`src/rtl/spike_encoder_array.sv`:
```
// Multi-channel temporal spike encoder: latches per-channel spike times on start and
// replays them across one PERIOD-cycle window in sustained or single-pulse form.
module spike_encoder_array #(
    parameter int NUM_CH = 8,
    parameter int TIME_W = 4,
    parameter int PERIOD = 16
) (
    input  logic                       clk,
    input  logic                       rst_n,
    input  logic                       start,
    input  logic                       abort,
    input  logic                       mode,
    input  logic [NUM_CH*TIME_W-1:0]   spike_times,
    input  logic [NUM_CH-1:0]          inhibit,
    output logic [NUM_CH-1:0]          spike_out,
    output logic [TIME_W-1:0]          time_val,
    output logic                       busy,
    output logic                       window_done
);

    typedef enum logic [0:0] {
        ST_IDLE = 1'b0,
        ST_RUN  = 1'b1
    } state_t;

    localparam logic [TIME_W-1:0] LAST_T = TIME_W'(PERIOD - 1);

    state_t                     state_r, state_s;
    logic [TIME_W-1:0]          time_r, time_s;
    logic [NUM_CH*TIME_W-1:0]   times_r, times_s;
    logic [NUM_CH-1:0]          inh_r, inh_s;
    logic                       mode_r, mode_s;
    logic                       done_r, done_s;
    logic                       busy_r;
    logic [NUM_CH-1:0]          spike_r, spike_s;
    logic                       latch_s;
    logic [TIME_W-1:0]          ch_time_s;

    // Next-state, window counter and input-latch decision.
    always_comb begin
        state_s = state_r;
        time_s  = time_r;
        done_s  = 1'b0;
        latch_s = 1'b0;
        case (state_r)
            ST_IDLE: begin
                time_s = {TIME_W{1'b0}};
                if (start && !abort) begin
                    state_s = ST_RUN;
                    latch_s = 1'b1;
                end else begin
                    state_s = ST_IDLE;
                end
            end
            ST_RUN: begin
                if (abort) begin
                    state_s = ST_IDLE;
                    time_s  = {TIME_W{1'b0}};
                end else if (time_r == LAST_T) begin
                    done_s = 1'b1;
                    time_s = {TIME_W{1'b0}};
                    if (start) begin
                        latch_s = 1'b1;
                    end else begin
                        state_s = ST_IDLE;
                    end
                end else begin
                    time_s = time_r + TIME_W'(1);
                end
            end
            default: begin
                state_s = ST_IDLE;
                time_s  = {TIME_W{1'b0}};
            end
        endcase
    end

    // Select freshly latched or held window parameters.
    always_comb begin
        if (latch_s) begin
            times_s = spike_times;
            inh_s   = inhibit;
            mode_s  = mode;
        end else begin
            times_s = times_r;
            inh_s   = inh_r;
            mode_s  = mode_r;
        end
    end

    // Spike decode from next-cycle state so spike_out can be a plain register.
    always_comb begin
        spike_s   = {NUM_CH{1'b0}};
        ch_time_s = {TIME_W{1'b0}};
        for (int i = 0; i < NUM_CH; i++) begin
            ch_time_s = times_s[i*TIME_W +: TIME_W];
            if ((state_s == ST_RUN) && !inh_s[i]) begin
                if (mode_s) begin
                    spike_s[i] = (ch_time_s == time_s);
                end else begin
                    spike_s[i] = (ch_time_s <= time_s);
                end
            end else begin
                spike_s[i] = 1'b0;
            end
        end
    end

    // State and output registers.
    always_ff @(posedge clk or negedge rst_n) begin
        if (!rst_n) begin
            state_r <= ST_IDLE;
            time_r  <= {TIME_W{1'b0}};
            times_r <= {(NUM_CH*TIME_W){1'b0}};
            inh_r   <= {NUM_CH{1'b0}};
            mode_r  <= 1'b0;
            done_r  <= 1'b0;
            busy_r  <= 1'b0;
            spike_r <= {NUM_CH{1'b0}};
        end else begin
            state_r <= state_s;
            time_r  <= time_s;
            times_r <= times_s;
            inh_r   <= inh_s;
            mode_r  <= mode_s;
            done_r  <= done_s;
            busy_r  <= (state_s == ST_RUN);
            spike_r <= spike_s;
        end
    end

    assign spike_out   = spike_r;
    assign time_val    = time_r;
    assign busy        = busy_r;
    assign window_done = done_r;

endmodule

```
`config.mk`:
```
export PLATFORM = asap7
export DESIGN_NAME = spike_encoder_array
export DESIGN_NICKNAME = d
export VERILOG_FILES = /design/src/rtl/spike_encoder_array.sv
export SDC_FILE = /design/constraint.sdc
export NUM_CORES = 1
export LEC_CHECK = 0
export BUFFER_PORTS_ARGS = -buffer_cell BUFx2_ASAP7_75t_R
export CAP_MARGIN = 30
export CORE_ASPECT_RATIO = 0.6
export CORE_MARGIN = 1.2
export CORE_UTILIZATION = 27
export CORNER = BC
export DETAILED_ROUTE_END_ITERATION = 10
export SLEW_MARGIN = 30
export SYNTH_ARGS = -nofsm -noshare
export SYNTH_HDL_FRONTEND = slang
export SYNTH_SLANG_ARGS = --single-unit
```
`constraint.sdc`:
```
# times in ps, capacitances in fF
create_clock -name clk -period 290 [get_ports clk]
set_clock_uncertainty 20 [all_clocks]
set_input_delay 58 -clock clk [delete_from_list [all_inputs] [get_ports clk]]
set_output_delay 58 -clock clk [all_outputs]
set_load 0.5 [all_outputs]
```
-- Word level (Yosys, flattened, before mapping)
Index checks and enable logic that the tools add are counted.
- $lt $le $gt $ge: 8
- equal/unequal tests: 9
- add/sub/neg operators: 1
- bitwise gates (word level): 1
- muxes and demuxes: 33
- reductions and logical operators: 18
- operator list (cell ; number):
    equality test 4 bit ; 8
    less-or-equal comparator 4 bit ; 8
    two-way mux 32 bit ; 1
    two-way mux 1 bit ; 26
    logical AND 1 bit ; 9
    zero test 1 bit ; 9
    two-way mux 4 bit ; 2
    two-way mux 8 bit ; 1
    case mux 4 bit (2 select lines) ; 1
    adder 4 x 1 -> 4 bit (second input constant) ; 1
    equality test 4 bit (second input constant) ; 1
    case mux 1 bit (2 select lines) ; 2
    NOT 1 bit ; 1
- word-level logic and storage cells: 77
- input port bits: 45
- register bits: 55
- output and inout port bits: 14

-- Logic depth before layout (Yosys ltp)
Gate-level depths: netlist of the first run.
- word-level depth: 8
- depth in mapped cells: 10
- gate-level depth less buffers: 7

-- Least setup slack after synthesis of the first run
Ideal clock, no wire load.
- path kind: input-to-reg
- start: input abort
- end: register spike_r[4], in the netlist spike_out[4]
- path slack: 15.5 ps
- data required time: 255.4 ps
- cell stages on the path: 10
- setup time: 14.6 ps
- buffers on the path: 3
- arrival time: 239.9 ps
- path through: BUFx3 BUFx3 NOR2x1 AND2x2 BUFx4f INVx1 AO33x2 AOI22x1 OA21x2 OA221x2
- elaborated cells between the ends (all ways): 18
- those cells by class: order compare (1); eq/ne (1); mux (12); reduce/logical (4)
- RTL lines (item ; line ; text):
    start, declared ; 11 ; input logic abort,
    two-way mux 4 bit (*) ; 56 ; if (abort) begin
    case mux 4 bit (2 select lines) (*) ; 45 ; case (state_r)
    named net time_s[1] ; 29 ; logic [TIME_W-1:0] time_r, time_s;
    less-or-equal comparator 4 bit / equality test 4 bit (equally long branches) ; 101, 99 ;
    two-way mux 1 bit (*) ; 98 ; if (mode_s) begin
    two-way mux 1 bit (*) ; 97 ; if ((state_s == ST_RUN) && !inh_s[i]) begin
    named net spike_s[4] ; 35 ; logic [NUM_CH-1:0] spike_r, spike_s;
    end signal, assigned ; 119 ; spike_r <= {NUM_CH{1'b0}};
    end signal, assigned ; 128 ; spike_r <= spike_s;
    end, declared ; 35 ;
Mark *: on every way through the listed nets, which the timed path passes. The rest lies on a longest branch.

-- Final worst setup path of the first run
- start: register time_r[3], in the netlist time_val[3]
- end: register spike_r[0], in the netlist spike_out[0]
- word-level cells in the longest chain between the ends: 8
- elaborated cells between the ends (all ways): 20
- those cells by class: add/sub (1); order compare (1); eq/ne (2); mux (14); reduce/logical (2)
- RTL lines (item ; line ; text):
    start, declared ; 29 ;
    start signal, assigned ; 113 ; time_r <= {TIME_W{1'b0}};
    start signal, assigned ; 122 ; time_r <= time_s;
    branches (longest 7 deep; another with adder 4 x 1 -> 4 bit) ; -- ;
    two-way mux 1 bit (*) ; 97 ;
    named net spike_s[0] ; 35 ;
Mark *: on every way through the listed nets, which the timed path passes.

==> results of run 1 <==
[final cells by class]
class                   count  share of cell area
inverters                  38              0.0277
tie cells                  55              0.0398
clock inverters             3             0.00482
well taps                  78              0.0376
clock buffers               5             0.00844
multi-input cells         218               0.435
flip-flops and latches     55               0.345
repair buffers             76               0.102
[worst max-delay path by stage]
stage / end / slack (ps) / cells after the start
after floorplan: spike_out[4]$_DFF_PN0_ / 15 / 10
after global placement: spike_out[2]$_DFF_PN0_ / 21 / 8
after detailed placement: spike_out[2]$_DFF_PN0_ / 20 / 8
after CTS: spike_out[0]$_DFF_PN0_ / 17 / 9
after global routing: spike_out[7]$_DFF_PN0_ / 3 / 8
final: spike_out[0]$_DFF_PN0_ / 14 / 9
[cell usage in the layout, fill, tap and decap left out, types with 6 or more instances in the layout]
cell,instances
OR4x1,16
XNOR2x2,7
DFFASRHQNx1,55
BUFx2,58
INVx1,37
OAI21x1,7
AND3x1,14
AND4x1,8
BUFx3,12
OA22x2,7
BUFx6f,6
AOI221x1,21
MAJx2,14
TIEHIx1,55
NOR2x1,6
NAND2x1,27
OR2x2,24
OA21x2,25
NAND3x1,16
AO22x1,7
[logic make-up (layout without fill, tap and decap cells)]
group / after synthesis / after routing / synth area share
and+or+nand+nor: 119 / 119 / 0.228
AOI/OAI and AO/OA: 74 / 74 / 0.201
adders and majority gates: 14 / 14 / 0.0348
other: 1 / 55 / 0.000829
buffers and inverters: 76 / 122 / 0.106
DFF: 55 / 55 / 0.395
xor gates and xnor gates: 11 / 11 / 0.0342
[stage by stage]
step | std cells | instance area (sq um) | worst slack (ps) | hold WS [ps]
floorplan | 404 | 55.2 | 15.5 | 21.1
global placement | 520 | 59.7 | 21.3 | 25.7
detailed placement | 520 | 59.7 | 20.5 | 25.7
CTS | 528 | 60.5 | 17.1 | 4.27
global route | 528 | 60.5 | 2.72 | 1.32
finish | 528 | 60.5 | 13.6 | 4.42
[flip-flops by register name (all words and copies together) (netlist names)]
name / count
inh_r: 8
window_done: 1
busy: 1
spike_out: 8
times_r: 32
time_val: 4
mode_r: 1
[worst max-delay path, stage by stage, from the launching register on]
cell         delay [ps]
DFFASRHQNx1          51
OR4x1                40
AO211x2              23
BUFx6f               19
BUFx3                25
NAND2x1               9
OA21x2               21
OA22x2               20
AND3x1               19
AOI221x1             13
[power breakdown]
group | internal [mW] | switching, mW | leakage, nW
logic | 0.111 | 0.120 | 24.8
clock network | 0.0503 | 0.103 | 0.609
registers | 0.281 | 0.0236 | 6.43
total | 0.443 | 0.247 | 31.8
[layer usage]
layer  global-route usage  vias up  wire length [microns]
M5                 0.0119        0                     39
M7                      0        -                      0
M4                 0.0188       38                     89
M1                      -     1342                      -
M6                      0        0                      0
M3                 0.0862      179                    472
M2                  0.116     1976                    443
==> key figures, run 1 <==
STA
  • RSZ-0062 raised after global routing: false
  • Slew @ Worst Pin: 143 ps
  • Worst slew margin relative to its limit: 0.553
  • Period utilisation layout: 0.953
  • Slew Viols, Final: 0
  • Upper clock frequency limit: 3.62 GHz
  • Final critical-path required period: 276 ps
  • Final-layout setup total negative slack: 0 ps
  • Count of final setup violators: 0
  • Final Hold Violating Endpoints: 0

Placement
  • Half-perimeter wire length of the detailed placement result: 815 microns
  • Quantity of I/O buffers inserted on ports: 58
  • Final weighted congestion of routability-driven global placement: 0.521

Synth
  • Most numerous cell in the Yosys netlist: DFFASRHQNx1
  • Yosys synthesis warning count: 1
  • Seq cells post-synth: 55
  • Main area contributors after synthesis: DFFASRHQNx1 (39%), AOI221x1 (8.1%), NAND3x1 (4.9%)
  • Avg Synthesized Cell Area: 0.151 sq um
  • Mapped Area: 52.8 sq um
  • Synth unique cells: 34
  • Proportion of register bits with asynchronous set or reset after synthesis: 1.00
  • Share of the synthesized area in the top cell type: 0.395
  • Part of the Yosys area used for sequential elements: 0.395
  • Most used flip-flop cell after synthesis: DFFASRHQNx1
  • Commonest cells in the synthesized netlist: DFFASRHQNx1 (55), INVx1 (37), NAND2x1 (27)
  • Most area-hungry cell type in the Yosys netlist: DFFASRHQNx1
  • Number of instances in the synthesized netlist: 350

Flow run
  • # Max-Cap Violations: 0

Worst hold path
  • Cell count of the worst hold path: 2
  • Hold EP: inh_r[7]$_DFF_PN0_
  • Worst min-delay path category: input pin to flip-flop
  • Critical hold path startpoint: inhibit[7]

Die
  • Placeable core region: 189 sq um
  • Total Die Area: 271 sq um
  • Starting density of the core: 0.279
  • Ports: 59
  • Site row count: 39
  • Horizontal extent of the die: 20.5 microns
  • Die Y: 13.2 microns

GRT
  • Total routing resource utilization after global routing: 0.0475
  • Pin count of the biggest net entering global routing: 56
  • Global route total overflow: 0
  • Vias in the first global route: 3312
  • Wire length of the first global-routing pass: 1.66 mm

Worst setup path
  • Worst R2R Start: time_val[3]$_DFF_PN0_
  • Critical path data arrival time: 296 ps
  • Path type of the worst setup path: flip-flop to flip-flop
  • Slack of the worst reg-to-reg path: 14 ps
  • Category of the worst setup path launch point: flip-flop
  • Worst r2r path cells: 9
  • Worst reg2reg endpoint: spike_out[0]$_DFF_PN0_
  • Worst endpoint required time: 310 ps
  • Crit end category: flip-flop
  • Worst setup path start: time_val[3]$_DFF_PN0_
  • Worst Path Max Fanout: 26

Detailed routing
  • Residual DRC count: 0
  • Average via count per standard cell: 6.70
  • Routed length per instance: 1.98 microns
  • Number of violations reported at the end of detailed-routing iteration 0: 62
  • Count of antenna-violating nets left after detailed routing: 0
  • Drt total wl: 1.04 mm
  • Total iterations of the first detailed-routing run: 2
  • Via count: 3535

Final layout
  • Number of filler instances in the final layout: 883
  • Antenna cell count: 0
  • Multi-input gate area in the final layout: 26.3 sq um
  • Footprint of the flip-flops and latches: 20.8 sq um
  • P&R area growth vs syn: 14.5%
  • Share of cells above drive strength 1: 0.380
  • Final standard cell utilization of the core: 0.319
  • Nets@finish: 494

CTS
  • Number of buffers inserted for hold repair after clock tree synthesis: 0
  • Setup Buffers After CTS: 0
  • Clock tree from TritonCTS: built
  • Clock Sinks: 55
  • H-tree levels: 2
  • Insertion delay to the later sink of the worst-skew pair: 47 ps
  • Post-CTS resize count: 0
  • Clock-pin slew reported for the worst setup and hold paths after clock tree synthesis: 25 ps
  • Inserted Clock Buffers: 5
  • Clk root buf: BUFx4
  • Largest buffer count on any clock path: 2

Power
  • Power, Total: 690 uW
  • Maximum ir drop on the vdd rail: 0.00236 V
  • Power per cell area: 11400 nW/um^2
  • Lkg Pwr: 31.8 nW

Outcome
  • Run status: complete, no violations
(Power assumes the default switching activity.)
==> inputs of run 2 (changes only) <==
- clock period: 290 -> 230 ps (I/O delays scaled with it)
==> run 2 against run 1 <==
The flow now finishes with violations (negative setup slack). Via count is 9.4% higher. Design area up 10%. Maximum frequency up 5.9%. Routed wire length grew 11%. Largest power group unchanged. Total power is 34% higher. Core utilization is 3.3 points higher. Combinational power grew 45%. Sequential cell count stayed put. Global-route usage increased by 0.47 points. Critical path depth is the same. Non-clock buffer count rose by 62. Critical endpoint is now spike_out[2]$_DFF_PN0_.
==> key figures, run 2 (synthesis gave the netlist of run 1 again) <==
STA
  • Final Hold Violating Endpoints: 0
  • Count of final setup violators: 9
  • Setup slack of the critical path after layout: -30.9 ps
  • Slew @ Worst Pin: 84.6 ps
  • Slew Viols, Final: 0
  • Final-layout setup total negative slack: -223 ps
  • Upper clock frequency limit: 3.83 GHz
  • Worst hold margin: 2.13 ps
  • RSZ-0062 raised after global routing: true
  • Worst slew margin relative to its limit: 0.736
  • Period utilisation layout: 1.13
  • Final critical-path required period: 261 ps

Worst setup path
  • Most common cell on crit path: BUFx6f
  • Path type of the worst setup path: flip-flop to flip-flop
  • Critical path data arrival time: 279 ps
  • Slowest CP cell: DFFASRHQNx1
  • Worst Path Max Fanout: 8
  • Slowest Stage Delay on Critical Path: 45 ps
  • Crit end category: flip-flop
  • Category of the worst setup path launch point: flip-flop
  • Slack of the worst reg-to-reg path: -31 ps
  • Worst-path cell chain: OR4x2 > AO211x2 > BUFx6f > BUFx6f > NAND2x1 > OA21x2 > OA22x2 > AND3x1 > AOI221x1
  • Worst endpoint required time: 248 ps

Die
  • Ports: 59
  • Placeable core region: 189 sq um
  • Starting density of the core: 0.279
  • Horizontal extent of the die: 20.5 microns
  • Die Y: 13.2 microns
  • Total Die Area: 271 sq um
  • Site row count: 39

Power
  • Lkg Pwr: 38.4 nW
  • Power per cell area: 13900 nW/um^2
  • Sw frac: 0.331
  • Net switching component of the power: 307 uW
  • Int Power: 620 uW
  • Maximum ir drop on the vdd rail: 0.00283 V
  • Combinational Power Share: 0.362
  • Relative contribution of the clock network to total power: 0.224
  • Part of the total power dissipated in sequential elements: 0.414
  • Power, Total: 927 uW

Detailed routing
  • Drt total wl: 1.16 mm
  • Count of antenna-violating nets left after detailed routing: 0
  • Number of violations reported at the end of detailed-routing iteration 0: 90
  • Via count: 3866
  • Residual DRC count: 0
  • Total iterations of the first detailed-routing run: 2
  • Routed length per instance: 1.96 microns
  • Average via count per standard cell: 6.54

GRT
  • Total routing resource utilization after global routing: 0.0521
  • Vias in the first global route: 3675
  • Wire length of the first global-routing pass: 1.81 mm
  • Pin count of the biggest net entering global routing: 25
  • Global route total overflow: 0

Outcome
  • Violated checks: negative setup slack
  • Run status: complete, but fails checks

Final layout
  • Most used cells in the layout excluding fill and tap cells: BUFx2 (84), DFFASRHQNx1 (55), TIEHIx1 (55), BUFx3 (40), INVx1 (37)
  • Antenna cell count: 0
  • Nets@finish: 557
  • Largest reg by FF count: times_r
  • Number of filler instances in the final layout: 901
  • P&R area growth vs syn: 26.2%
  • Multi-input gate area in the final layout: 26.7 sq um
  • Footprint of the flip-flops and latches: 20.8 sq um
  • Number of flip-flops in the largest register: 32
  • Share of cells above drive strength 1: 0.472
  • Most common cell after layout, fill and taps aside: BUFx2

Placement
  • Final weighted congestion of routability-driven global placement: 0.529
  • Half-perimeter wire length of the detailed placement result: 886 microns
  • Pre-CTS setup slack: -32.6 ps
  • Quantity of I/O buffers inserted on ports: 58

CTS
  • Clock tree from TritonCTS: built
  • Clock Sinks: 55
  • Inserted Clock Buffers: 5
  • Clock-pin slew reported for the worst setup and hold paths after clock tree synthesis: 22 ps
  • Clk root buf: BUFx4
  • H-tree levels: 2
  • Largest buffer count on any clock path: 2
  • Insertion delay to the later sink of the worst-skew pair: 45 ps

Worst hold path
  • Worst min-delay path category: input pin to async pin

Flow run
  • # Max-Cap Violations: 0
## run 2: changes by cell type in the layout (fill, tap and decap cells not counted), moves of 2 or more
cell    before  now
BUFx2       58   84
AND4x2       0    3
BUFx6f       6   13
AO22x2       0    3
BUFx4f       0    2
AO22x1       7    4
BUFx3       12   40
INVx5        2    0
AND4x1       8    5
## run 2: stage by stage
step,utilization,instances,instance area (sq um)
floorplan,-,404,55.2
finish,0.352,591,66.6
global route,0.352,591,66.6
CTS,0.351,589,66.4
global placement,0.332,552,62.8
detailed placement,0.332,552,62.8
## run 2: area by class of cell
type                            count  area share
Clock buffer                        8      0.0133
Inverter                           38      0.0252
Multi-Input combinational cell    219       0.400
Sequential cell                    55       0.313
Tap cell                           78      0.0341
Tie cell                           55      0.0361
Timing Repair Buffer              138       0.178
## run 2: power by group through the flow
stage | clock network (mW) | logic, mW | registers [mW]
3_5_place_dp | 0 | 0.318 | 0.393
3_3_place_gp | 0 | 0.314 | 0.393
5_1_grt | 0.223 | 0.351 | 0.387
2_1_floorplan | 0 | 0.274 | 0.391
4_1_cts | 0.212 | 0.333 | 0.384
6_report | 0.208 | 0.335 | 0.384
## run 2: timing repair
item	in CTS	in global routing
gates cloned	4	0
pin swaps	6	0
setup buffers	2	2
hold buffers	23	0
endpoints found under the hold margin	44	0
endpoints found under the setup margin	8	9
resized for setup	14	1
## run 2: critical path: cells and delay by family (launching register included)
kind | cells | cell delay (ps)
simple gates | 3 | 67
flops | 1 | 45
compound gates | 4 | 82
buf+inv | 2 | 34
## run 2: worst paths after layout
kind / depth (start not counted) / startpoint / end
hold / removal: 2 / rst_n / spike_out[4]$_DFF_PN0_
hold reg to reg: 2 / inh_r[1]$_DFF_PN0_ / inh_r[1]$_DFF_PN0_
max in group asynchronous: 3 / rst_n / spike_out[5]$_DFF_PN0_
setup reg to reg: 9 / time_val[0]$_DFF_PN0_ / spike_out[2]$_DFF_PN0_
setup / recovery: 9 / time_val[0]$_DFF_PN0_ / spike_out[2]$_DFF_PN0_
min in group clk: 3 / inhibit[7] / inh_r[7]$_DFF_PN0_
## run 2: metal layers
layer	vias up	wire length (microns)	track usage
M1	1469	-	-
M2	2173	489	0.126
M3	188	529	0.0974
M5	0	42	0.0129
M6	0	0	0
M4	36	99	0.0195
M7	-	0	0
==> inputs of run 3 (changes only) <==
==> constraint.sdc (replaced) <==
# times in ps, capacitances in fF
create_clock -name clk -period 230 [get_ports clk]
set_clock_uncertainty 20 [all_clocks]
set_input_delay 11.5 -clock clk [delete_from_list [all_inputs] [get_ports clk]]
set_output_delay 11.5 -clock clk [all_outputs]
set_load 0.5 [all_outputs]
==> run 3 against run 2 <==
The flow still finishes with violations (negative setup slack). Combinational power rose by 13%. Critical endpoint is now spike_out[4]$_DFF_PN0_. Highest routed layer unchanged. Sequential cell count did not move. Setup slack improved by 2.4 ps. First-iteration DRC count fell by 42%. Largest power group unchanged. Via count rose by 7.3%. Global-route usage rose by 0.13 points. Critical path depth fell by 1. Sequential power barely moved. Count of clock-buffer cells in the layout fell by 1. Routed wire length rose by 1.2%. Non-clock buffer count rose by 92.
==> key figures, run 3 (synthesis gave the netlist of run 1 again) <==
CTS
  • Clock-pin slew reported for the worst setup and hold paths after clock tree synthesis: 23 ps
  • H-tree levels: 2
  • Clk root buf: BUFx4
  • Inserted Clock Buffers: 5
  • Insertion delay to the later sink of the worst-skew pair: 46 ps
  • Clock Sinks: 55
  • Clock tree from TritonCTS: built
  • Largest buffer count on any clock path: 2

Worst setup path
  • Worst Path Max Fanout: 11
  • Worst r2r path cells: 8
  • Path type of the worst setup path: flip-flop to flip-flop
  • Family of cells with the greatest summed delay on the critical path: compound AO/OA/AOI/OAI gates
  • Total buffers and inverters traversed by the critical path: 1
  • Slowest Stage Delay on Critical Path: 45 ps
  • Slowest CP cell: DFFASRHQNx1
  • Critical path data arrival time: 272 ps
  • Worst endpoint required time: 243 ps
  • Worst R2R Start: time_val[1]$_DFF_PN0_
  • Worst-path cell chain: OR4x2 > AO211x2 > BUFx6f > OR2x2 > AO33x2 > AOI22x1 > OA21x2 > OA221x2
  • Crit end category: flip-flop
  • Worst reg2reg endpoint: spike_out[4]$_DFF_PN0_
  • Category of the worst setup path launch point: flip-flop
  • Slack of the worst reg-to-reg path: -29 ps

Final layout
  • Number of flip-flops in the largest register: 32
  • Final standard cell utilization of the core: 0.386
  • Share of cells above drive strength 1: 0.552
  • Largest reg by FF count: times_r
  • Most used cells in the layout excluding fill and tap cells: BUFx2 (180), DFFASRHQNx1 (55), TIEHIx1 (55), INVx1 (37), BUFx3 (35)
  • Most common cell after layout, fill and taps aside: BUFx2
  • Number of filler instances in the final layout: 932
  • Non-filler cells in the finished layout: 683
  • P&R area growth vs syn: 38.6%
  • Antenna cell count: 0
  • Nets@finish: 649

Power
  • Maximum ir drop on the vdd rail: 0.00305 V
  • Power, Total: 988 uW
  • Lkg Pwr: 42.3 nW
  • Power per cell area: 13500 nW/um^2

Placement
  • Number of cells after detailed placement: 546
  • Quantity of I/O buffers inserted on ports: 58
  • Final weighted congestion of routability-driven global placement: 0.528
  • Half-perimeter wire length of the detailed placement result: 850 microns

Die
  • Ports: 59
  • Starting density of the core: 0.279
  • Total Die Area: 271 sq um
  • Site row count: 39
  • Horizontal extent of the die: 20.5 microns
  • Die Y: 13.2 microns
  • Placeable core region: 189 sq um

Outcome
  • Run status: complete, but fails checks
  • Violated checks: negative setup slack

Detailed routing
  • Count of antenna-violating nets left after detailed routing: 0
  • Routed length on M4: 83 microns
  • Highest routed layer: M5
  • Average via count per standard cell: 6.08
  • Number of violations reported at the end of detailed-routing iteration 0: 52
  • Via count: 4150
  • Total iterations of the first detailed-routing run: 3
  • M3 wire length: 548 microns
  • Drt total wl: 1.17 mm
  • Residual DRC count: 0
  • Routed length per instance: 1.72 microns
  • Total routed wire length on the M2 layer: 505 microns

STA
  • Upper clock frequency limit: 3.87 GHz
  • Final critical-path required period: 259 ps
  • Slew @ Worst Pin: 206 ps
  • RSZ-0062 raised after global routing: true
  • Setup slack of the critical path after layout: -28.5 ps
  • Worst slew margin relative to its limit: 0.357
  • Count of final setup violators: 8
  • Worst hold margin: 0.227 ps
  • Period utilisation layout: 1.12
  • Final Hold Violating Endpoints: 0
  • Slew Viols, Final: 0

Worst hold path
  • Critical hold path startpoint: spike_times[27]
  • Hold EP: times_r[27]$_DFF_PN0_
  • Worst min-delay path category: input pin to flip-flop
  • Cell count of the worst hold path: 5

GRT
  • Pin count of the biggest net entering global routing: 56
  • Global route total overflow: 0
  • Wire length of the first global-routing pass: 1.90 mm
  • Vias in the first global route: 4103
  • Total routing resource utilization after global routing: 0.0535

Flow run
  • # Max-Cap Violations: 0
run 3: area by class of cell:
type | count | area (sq um) | share of cell area
tap | 78 | 2.27 | 0.0311
clock buffer | 7 | 0.919 | 0.0126
timing repair buffer | 230 | 18.3 | 0.250
tie | 55 | 2.41 | 0.0329
inverter | 38 | 1.68 | 0.0229
sequential | 55 | 20.8 | 0.285
multi-input combinational | 219 | 26.7 | 0.365
clock inverter | 1 | 0.0729 | 0.000996
run 3: timing repair:
item | CTS | global route
hold endpoints to repair | 106 | 7
setup buffers | 3 | 1
pin swaps | 2 | 3
hold buffers | 113 | 8
gates resized for setup | 10 | 3
endpoints found under the setup margin | 8 | 13
gates cloned | 4 | 0
run 3: through the flow:
| step | setup slack, ps | area, sq um | TNS [ps] |
|---|---|---|---|
| floorplan | -37.9 | 55.2 | -300 |
| global placement | -26.1 | 62.2 | -190 |
| detailed placement | -28.9 | 62.2 | -206 |
| CTS | -26.6 | 72.4 | -196 |
| global route | -33.0 | 73.2 | -260 |
| finish | -28.5 | 73.2 | -205 |
run 3: worst reg2reg max path: stages, from the launching register on:
cell         delay (ps)
DFFASRHQNx1          45
OR4x2                41
AO211x2              25
BUFx6f               18
OR2x2                25
AO33x2               29
AOI22x1              11
OA21x2               17
OA221x2              16
run 3: routing by layer:
| metal | up-vias | global-route usage |
|---|---|---|
| M7 | - | 0 |
| M6 | 0 | 0 |
| M5 | 0 | 0.0126 |
| M4 | 35 | 0.0175 |
| M3 | 172 | 0.103 |
| M2 | 2291 | 0.128 |
| M1 | 1652 | - |
run 3: worst max-delay path by stage:
stage,from,endpoint,slack (ps),cells after the start
floorplan,time_val[0]$_DFF_PN0_,spike_out[4]$_DFF_PN0_,-38,9
global placement,time_val[3]$_DFF_PN0_,spike_out[2]$_DFF_PN0_,-26,8
detailed placement,time_val[3]$_DFF_PN0_,spike_out[2]$_DFF_PN0_,-29,8
CTS,time_val[0]$_DFF_PN0_,spike_out[2]$_DFF_PN0_,-27,9
global route,time_val[2]$_DFF_PN0_,spike_out[2]$_DFF_PN0_,-33,8
finish,time_val[1]$_DFF_PN0_,spike_out[4]$_DFF_PN0_,-29,8
run 3: power breakdown:
group	total, mW	internal (mW)	switching [mW]	leakage, nW
Clock	0.224	0.104	0.120	0.810
Combinational	0.379	0.206	0.173	35.1
Sequential	0.385	0.355	0.0296	6.43
Total	0.988	0.665	0.323	42.3
